### src/rtl/level_meter_display_if.sv
// Position stream handshake between the PCM-to-position
// converter and the level meter display.
interface level_meter_display_if;
   logic       i_valid;
   logic       i_ready;
   logic [4:0] i_position;

   modport master (
      output i_valid,
      output i_position,
      input  i_ready
   );

   modport slave (
      input  i_valid,
      input  i_position,
      output i_ready
   );
endinterface

### src/rtl/level_meter_display.sv
// Level meter: fast attack, tick-paced release and a held,
// decaying peak marker driving a 31-segment bar display.
module level_meter_display #(
   parameter int HOLD_TICKS  = 16,
   parameter int DECAY_TICKS = 2
) (
   input  logic                 clk,
   input  logic                 reset,
   level_meter_display_if.slave bus,
   input  logic                 i_tick,
   output logic [4:0]           o_level,
   output logic [4:0]           o_peak,
   output logic [30:0]          o_bar,
   output logic [30:0]          o_peak_bar,
   output logic                 o_update
);

   localparam logic [7:0] DECAY = 8'(DECAY_TICKS);
   localparam logic [7:0] HOLD  = 8'(HOLD_TICKS);

   typedef enum logic {
      IDLE,
      APPLY
   } state_t;

   state_t      state;
   logic        ready;
   logic [4:0]  sample;
   logic [7:0]  dcnt;
   logic [7:0]  hcnt;

   logic [4:0]  lv_r;
   logic [4:0]  pk_r;
   logic [4:0]  pk_dec;
   logic [4:0]  lv_n;
   logic [4:0]  pk_n;
   logic [7:0]  dc_n;
   logic [7:0]  hc_n;
   logic [30:0] bar_n;
   logic [30:0] pbar_n;

   assign bus.i_ready = ready;

   // Release first, then attack on the released values.
   always_comb begin
      lv_r   = o_level;
      pk_r   = o_peak;
      dc_n   = dcnt;
      hc_n   = hcnt;
      pk_dec = (o_peak == 5'd0) ? 5'd0 : o_peak - 5'd1;
      if (i_tick) begin
         if (dcnt <= 8'd1) begin
            dc_n = DECAY;
            if (o_level != 5'd0)
               lv_r = o_level - 5'd1;
         end else begin
            dc_n = dcnt - 8'd1;
         end
         if (hcnt != 8'd0)
            hc_n = hcnt - 8'd1;
         else
            pk_r = (pk_dec > lv_r) ? pk_dec : lv_r;
      end
      lv_n = lv_r;
      pk_n = pk_r;
      if (state == APPLY) begin
         if (sample > lv_r) begin
            lv_n = sample;
            dc_n = DECAY;
         end
         if (sample >= pk_r) begin
            pk_n = sample;
            hc_n = HOLD;
         end
      end
   end

   always_comb begin
      bar_n  = 31'((32'd1 << lv_n) - 32'd1);
      pbar_n = '0;
      if (pk_n != 5'd0)
         pbar_n = 31'(32'd1 << (pk_n - 5'd1));
   end

   always_ff @(posedge clk or negedge reset) begin
      if (!reset) begin
         state      <= IDLE;
         ready      <= 1'b1;
         sample     <= '0;
         dcnt       <= DECAY;
         hcnt       <= '0;
         o_level    <= '0;
         o_peak     <= '0;
         o_bar      <= '0;
         o_peak_bar <= '0;
         o_update   <= 1'b0;
      end else begin
         unique case (state)
            IDLE: begin
               if (bus.i_valid) begin
                  sample <= bus.i_position;
                  state  <= APPLY;
                  ready  <= 1'b0;
               end
            end
            APPLY: begin
               state <= IDLE;
               ready <= 1'b1;
            end
            default: begin
               state <= IDLE;
               ready <= 1'b1;
            end
         endcase
         dcnt       <= dc_n;
         hcnt       <= hc_n;
         o_level    <= lv_n;
         o_peak     <= pk_n;
         o_bar      <= bar_n;
         o_peak_bar <= pbar_n;
         o_update   <= (lv_n != o_level) ||
                       (pk_n != o_peak);
      end
   end

endmodule

### src/flat_wrapper.sv
// flat-port wrapper written by rule: the top's interface ports become plain ports
module level_meter_display_flat 
#(
   parameter int HOLD_TICKS  = 16,
   parameter int DECAY_TICKS = 2
)
  (clk, reset, i_tick, o_level, o_peak, o_bar, o_peak_bar, o_update, bus_i_valid, bus_i_position, bus_i_ready);
  level_meter_display_if bus_i ();
  input  logic clk;
  input  logic reset;
  input  logic i_tick;
  output logic [4:0] o_level;
  output logic [4:0] o_peak;
  output logic [30:0] o_bar;
  output logic [30:0] o_peak_bar;
  output logic o_update;
  input wire logic [$bits(bus_i.i_valid)-1:0] bus_i_valid;
  input wire logic [$bits(bus_i.i_position)-1:0] bus_i_position;
  output wire logic [$bits(bus_i.i_ready)-1:0] bus_i_ready;
  assign bus_i.i_valid = bus_i_valid;
  assign bus_i.i_position = bus_i_position;
  assign bus_i_ready = bus_i.i_ready;
  level_meter_display #(.HOLD_TICKS(HOLD_TICKS), .DECAY_TICKS(DECAY_TICKS)) u_core (.clk(clk), .reset(reset), .bus(bus_i), .i_tick(i_tick), .o_level(o_level), .o_peak(o_peak), .o_bar(o_bar), .o_peak_bar(o_peak_bar), .o_update(o_update));
endmodule
### config.mk
export PLATFORM = asap7
export DESIGN_NAME = level_meter_display_flat
export DESIGN_NICKNAME = d
export VERILOG_FILES = /design/src/rtl/level_meter_display_if.sv /design/src/rtl/level_meter_display.sv /design/src/flat_wrapper.sv
export SDC_FILE = /design/constraint.sdc
export NUM_CORES = 1
export LEC_CHECK = 0
export CAP_MARGIN = 30
export CELL_PAD_IN_SITES_DETAIL_PLACEMENT = 1
export CELL_PAD_IN_SITES_GLOBAL_PLACEMENT = 2
export CORE_UTILIZATION = 43
export CORNER = TC
export DETAILED_ROUTE_END_ITERATION = 8
export DONT_BUFFER_PORTS = 1
export HOLD_SLACK_MARGIN = 2.0
export PLACE_DENSITY = 0.85
export SYNTH_ARGS = -nofsm -noshare
export SYNTH_HDL_FRONTEND = slang
export SYNTH_SLANG_ARGS = --single-unit
### constraint.sdc
# times in ps, capacitances in fF
create_clock -name clk -period 700 [get_ports clk]
set_input_delay 105 -clock clk [delete_from_list [all_inputs] [get_ports clk]]
set_output_delay 105 -clock clk [all_outputs]
set_load 5 [all_outputs]
==> results of run 1 <==
==> critical path, cell delays in order (launching register included) <==
cell         delay, ps
DFFASRHQNx1         79
AND4x1              80
AND4x2              55
AO21x1              31
AOI221x1            26
AND3x1              47
OA31x2              32
OA211x2             46
MAJx2               41
AO21x1              34
AOI21x1             55
AND3x1              47
AND2x2              24
==> per-stage QoR <==
step	util, %	cell area, sq um
after floorplan	-	79.5
after global placement	47.0	80.2
after detailed placement	47.0	80.2
after CTS	48.1	82.1
after global routing	48.1	82.1
final	48.1	82.1
==> power breakdown <==
part           leakage, nW  switching (mW)  internal (mW)
Sequential            16.5          0.0388          0.185
Clock                 2.10          0.0598         0.0335
Combinational         34.6           0.217          0.138
==> cells in the final DEF (no fill, tap or decap), types with 13 or more instances in the layout <==
cell	count
DFFASRHQNx1	95
TIEHIx1	95
INVx1	86
AND3x1	37
OA21x2	36
AO21x1	35
AND2x2	33
NAND2x1	20
NOR2x1	19
OR2x2	14
AOI21x1	13
==> layer usage <==
layer / track usage (%) / wire length (um) / vias to the layer above
M7: 0 / 0 / -
M6: 0 / 0 / 0
M5: 2.36 / 48 / 0
M4: 2.59 / 122 / 57
M3: 15.7 / 712 / 192
M2: 18.4 / 596 / 2716
M1: - / - / 1765
==> layout make-up <==
class	instances	area [sq um]	share of cell area, %
Sequential cell	95	36.0	43.9
Clock inverter	6	0.846	1.03
Timing Repair Buffer	1	0.0875	0.107
Tap cell	96	2.80	3.41
Inverter	88	3.88	4.72
Multi-Input combinational cell	304	33.2	40.5
Clock buffer	10	1.09	1.33
Tie cell	95	4.16	5.06
==> cells by family (layout without fill, tap and decap cells) <==
group / after synthesis / in the layout / share of synthesized area [%]
AND/OR/NAND/NOR: 167 / 167 / 21.5
AO/OA/AOI/OAI: 125 / 125 / 20.1
buffers and inverters: 112 / 105 / 8.14
flip-flops: 95 / 95 / 47.7
XOR/XNOR: 9 / 9 / 1.91
adder cells (fa/ha/maj): 3 / 3 / 0.522
other: 1 / 95 / 0.0580
==> flip-flops by register name, indices dropped and copies added, names as in the netlist <==
name and flops:
u_core.o_bar 30, u_core.dcnt 8, u_core.o_level 5, u_core.sample 5
u_core.o_peak 5, u_core.o_update 1, u_core.state 1, u_core.hcnt 8
u_core.o_peak_bar 31, u_core.bus.i_ready 1
==> how the worst min path moves through the flow <==
stage | startpoint | end | slack (ps)
final | reset | u_core.o_peak[0]$_DFF_PN0_ | 10
after global routing | reset | u_core.o_peak[0]$_DFF_PN0_ | 8
after CTS | reset | u_core.o_peak[0]$_DFF_PN0_ | 8
after detailed placement | u_core.bus.i_ready$_DFFE_PN1P_ | u_core.bus.i_ready$_DFFE_PN1P_ | 58
after global placement | u_core.bus.i_ready$_DFFE_PN1P_ | u_core.bus.i_ready$_DFFE_PN1P_ | 57
after floorplan | u_core.bus.i_ready$_DFFE_PN1P_ | u_core.bus.i_ready$_DFFE_PN1P_ | 55
==> run metrics, run 1 <==
Root Buffer=BUFx4; DRT iter0 DRCs=108; Placed Cells=approximately 680; post-synth top area share=between 40% and 50%; fmax=1610 MHz; Synth Area per Inst=0.147 sq um; post-CTS setup buffers=0; Crit. Startpoint=u_core.dcnt[1]$_DFF_PN1_; Seq/Total Area, Yosys=between 40% and 50%; worst slew pin tran=between 100 and 150 ps; Worst EP required=749 ps; Startpoint Class=flip-flop; n_diodes=0; dpl ws=approximately 86 ps; Layout area overhead=8.85%; Slew HR=60.3%; total grt overflow=0; synth unique cells=47; prevailing post-synth register cell=DFFASRHQNx1; reg2reg path depth=12; final net count=~600; largest cells by area after synthesis=DFFASRHQNx1, INVx1, OA21x2, AND3x1, AO21x1; maxcap violations=0; via count=4730; Port-buffer cells=0; H-tree level count=3; Synth Cell Area=around 75 sq um; Avg WL per Cell=2.13 um; DP HPWL=1.09 mm; Final Non-Filler Cells=roughly 700; ys async rst share=100%; Avg Vias per Cell=a little under 7; Die X=15.2 um; first-pass GRT wire length=between 2 and 2.5 mm; Synth Register Bits=between 90 and 100; TritonCTS clock tree=done; r2r setup slk=around 80 ps; Hold Slack=just over 10 ps; status=complete, no violations; post-CTS sizing=0; CTS Hold Buffers Added=0; fin. max-slew vios=0; CTS buffer count=9; CP Data Arrival Time=670 ps; Syn Inst Count=roughly 510; detailed-route wire length=1.48 mm; crit path max fanout=14; chip height=between 15 and 20 um; clock buffer depth=2; insertion delay to the later sink of the worst-skew pair=67 ps; hold violation count in the final report=0; drt drc=0; cell with the most instances after synthesis=DFFASRHQNx1; cell taking the most area after synthesis=DFFASRHQNx1; PwrDens=between 8000 and 9000 nW/um^2; worst setup margin=roughly 80 ps; commonest cells in the netlist=DFFASRHQNx1, INVx1, AND3x1, OA21x2, AO21x1; FILL cells=about 1100; Starting Density=~44%; Power Total=approximately 0.67 mW; synth warn=1; critical path class=flip-flop to flip-flop; All-Layer GR Usage=under 10%; Final min period=620 ps; Reg clk slew, reported paths=about 30 ps; ratio of cells with drive above 1 in the final layout=between 20% and 30%; worst r2r src=u_core.dcnt[1]$_DFF_PN1_; maximum vdd drop=about 1.6 mV; Std-Cell Core Area=approximately 170 sq um; post-route ant nets=0; end point of the critical path=u_core.o_peak_bar[29]$_DFF_PN0_; Setup TNS=0 ps; CTS sink count=95; total die area=~230 sq um; Initial DRT Pass Iterations=4; Worst Hold Class=input port to asynchronous set/reset pin; worst flop-to-flop path endpoint=u_core.o_peak_bar[29]$_DFF_PN0_; largest net degree at the start of global routing=96; placer congestion estimate=between 0.5 and 0.6; RSZ-0062 raised after global routing=no; leakage=53.2 nW; final setup vio count=0; IO Pins=83; number of global-route vias before repair=4591; placement row count=between 40 and 50; Final period util=approximately nine tenths; critical path endpoint category=flip-flop; clk_skew=4.78 ps
No activity file was read; power rests on OpenSTA's default activity.
==> run 2: changes to the inputs <==
CORE_ASPECT_RATIO = 0.5   (was unset)
CORE_MARGIN = 1   (was unset)
==> run metrics, run 2 (synthesis results as in run 1) <==
maximum vdd drop=approximately 1.8 mV; FILL cells=between 1000 and 1500; chip height=approximately 11 um; CTS sink count=95; Avg Vias per Cell=7.14; n_diodes=0; final net count=roughly 600; worst setup margin=86.6 ps; Startpoint Class=flip-flop; hold violation count in the final report=0; Root Buffer=BUFx4; Worst EP required=751 ps; Hold Slack=11.2 ps; worst path buffer plus inverter count=0; Top Registers=u_core.o_peak_bar (31), u_core.o_bar (30); most frequent cells in the layout=DFFASRHQNx1, TIEHIx1, INVx1; Avg WL per Cell=about 2.3 um; crit-path cells=AND4x1 -> AND4x2 -> AO21x1 -> AOI221x1 -> AND3x1 -> OA31x2 -> OA211x2 -> MAJx2 -> AO21x1 -> AOI21x1 -> AND3x1 -> AND2x2; clock buffer depth=2; largest net degree at the start of global routing=96; Largest delay share family, worst path=simple AND/OR/NAND/NOR gates; final setup vio count=0; critical path class=flip-flop to flip-flop; Setup TNS=0 ps; All-Layer GR Usage=7.95%; placer congestion estimate=about 0.58; Worst Hold Class=input port to asynchronous set/reset pin; CP Data Arrival Time=665 ps; Final period util=87.6%; status=complete, no violations; number of flip-flops in the largest register=31; clk_skew=5.59 ps; total die area=roughly 240 sq um; dpl ws=approximately 93 ps; post-CTS setup buffers=0; Initial DRT Pass Iterations=3; Power Total=around 0.68 mW; most flop-heavy register=u_core.o_peak_bar; critical path endpoint category=flip-flop; first-pass GRT wire length=around 2.3 mm; IO Pins=83; Final Util=a little under half; Layout area overhead=8.50%; detailed-route wire length=around 1.5 mm; CP peak stage delay=between 70 and 80 ps; total grt overflow=0; Slew HR=a little under 30%; drt drc=0; Starting Density=between 40 and 50%; CTS buffer count=9; Std-Cell Core Area=approximately 170 sq um; CP max stage cell=DFFASRHQNx1; H-tree level count=3; leakage=between 50 and 60 nW; number of global-route vias before repair=~4400; fin. max-slew vios=0; ratio of cells with drive above 1 in the final layout=25.5%; DRT iter0 DRCs=between 100 and 150; insertion delay to the later sink of the worst-skew pair=67 ps; Final min period=a little over 600 ps; PwrDens=8260 nW/um^2; CTS Hold Buffers Added=0; worst slew pin tran=226 ps; DP HPWL=between 1 and 1.5 mm; via count=~4800; maxcap violations=0; crit path max fanout=14; fmax=~1600 MHz; Die X=around 21 um; RSZ-0062 raised after global routing=no; TritonCTS clock tree=done; Reg clk slew, reported paths=roughly 33 ps; placement row count=34; post-CTS sizing=0; post-route ant nets=0; Port-buffer cells=0
run 2: cell types whose count changed in the layout (fill, tap and decap cells not counted), sizes merged:
cell,previous run,this run
INV,93,92
CKINVDC,1,3
run 2: path summary, 6_finish.rpt:
| check | slack (ps) | cells past startpoint | start | endpoint |
|---|---|---|---|---|
| setup / recovery | 87 | 12 | u_core.dcnt[1]$_DFF_PN1_ | u_core.o_peak_bar[23]$_DFF_PN0_ |
| hold / removal | 11 | 0 | reset | u_core.bus.i_ready$_DFFE_PN1P_ |
| setup reg to reg | 87 | 12 | u_core.dcnt[1]$_DFF_PN1_ | u_core.o_peak_bar[23]$_DFF_PN0_ |
| hold reg to reg | 56 | 1 | u_core.bus.i_ready$_DFFE_PN1P_ | u_core.bus.i_ready$_DFFE_PN1P_ |
| max in group asynchronous | 618 | 0 | reset | u_core.o_peak_bar[10]$_DFF_PN0_ |
| min in group clk | 24 | 1 | bus_i_valid | u_core.bus.i_ready$_DFFE_PN1P_ |
run 2: area by class of cell:
class	instances	area, sq um	area share, %
Clock buffer	9	0.919	1.12
Clock inverter	7	1.49	1.82
Inverter	88	3.88	4.74
Multi-Input combinational cell	304	33.2	40.6
Sequential cell	95	36.0	44.0
Tap cell	68	1.98	2.42
Tie cell	95	4.16	5.08
Timing Repair Buffer	2	0.175	0.214
run 2: where the power goes:
group          leakage, nW  internal, mW  total (mW)  switching [mW]
Sequential            16.5         0.184       0.223          0.0387
Clock                 2.25        0.0317      0.0976          0.0659
Combinational         34.8         0.138       0.355           0.218
run 2: per-stage QoR:
step                      instance area (sq um)  cells
after global placement                     79.4    652
after floorplan                            79.5    606
after global routing                       81.9    668
after detailed placement                   79.4    652
after CTS                                  81.9    668
final                                      81.9    668
run 2: routing by layer:
metal	track usage (%)	wire, um	up-vias
M7	0	0	-
M6	0	0	0
M5	1.82	44	0
M4	2.86	130	46
M3	14.6	676	240
M2	19.8	674	2717
M1	-	-	1767
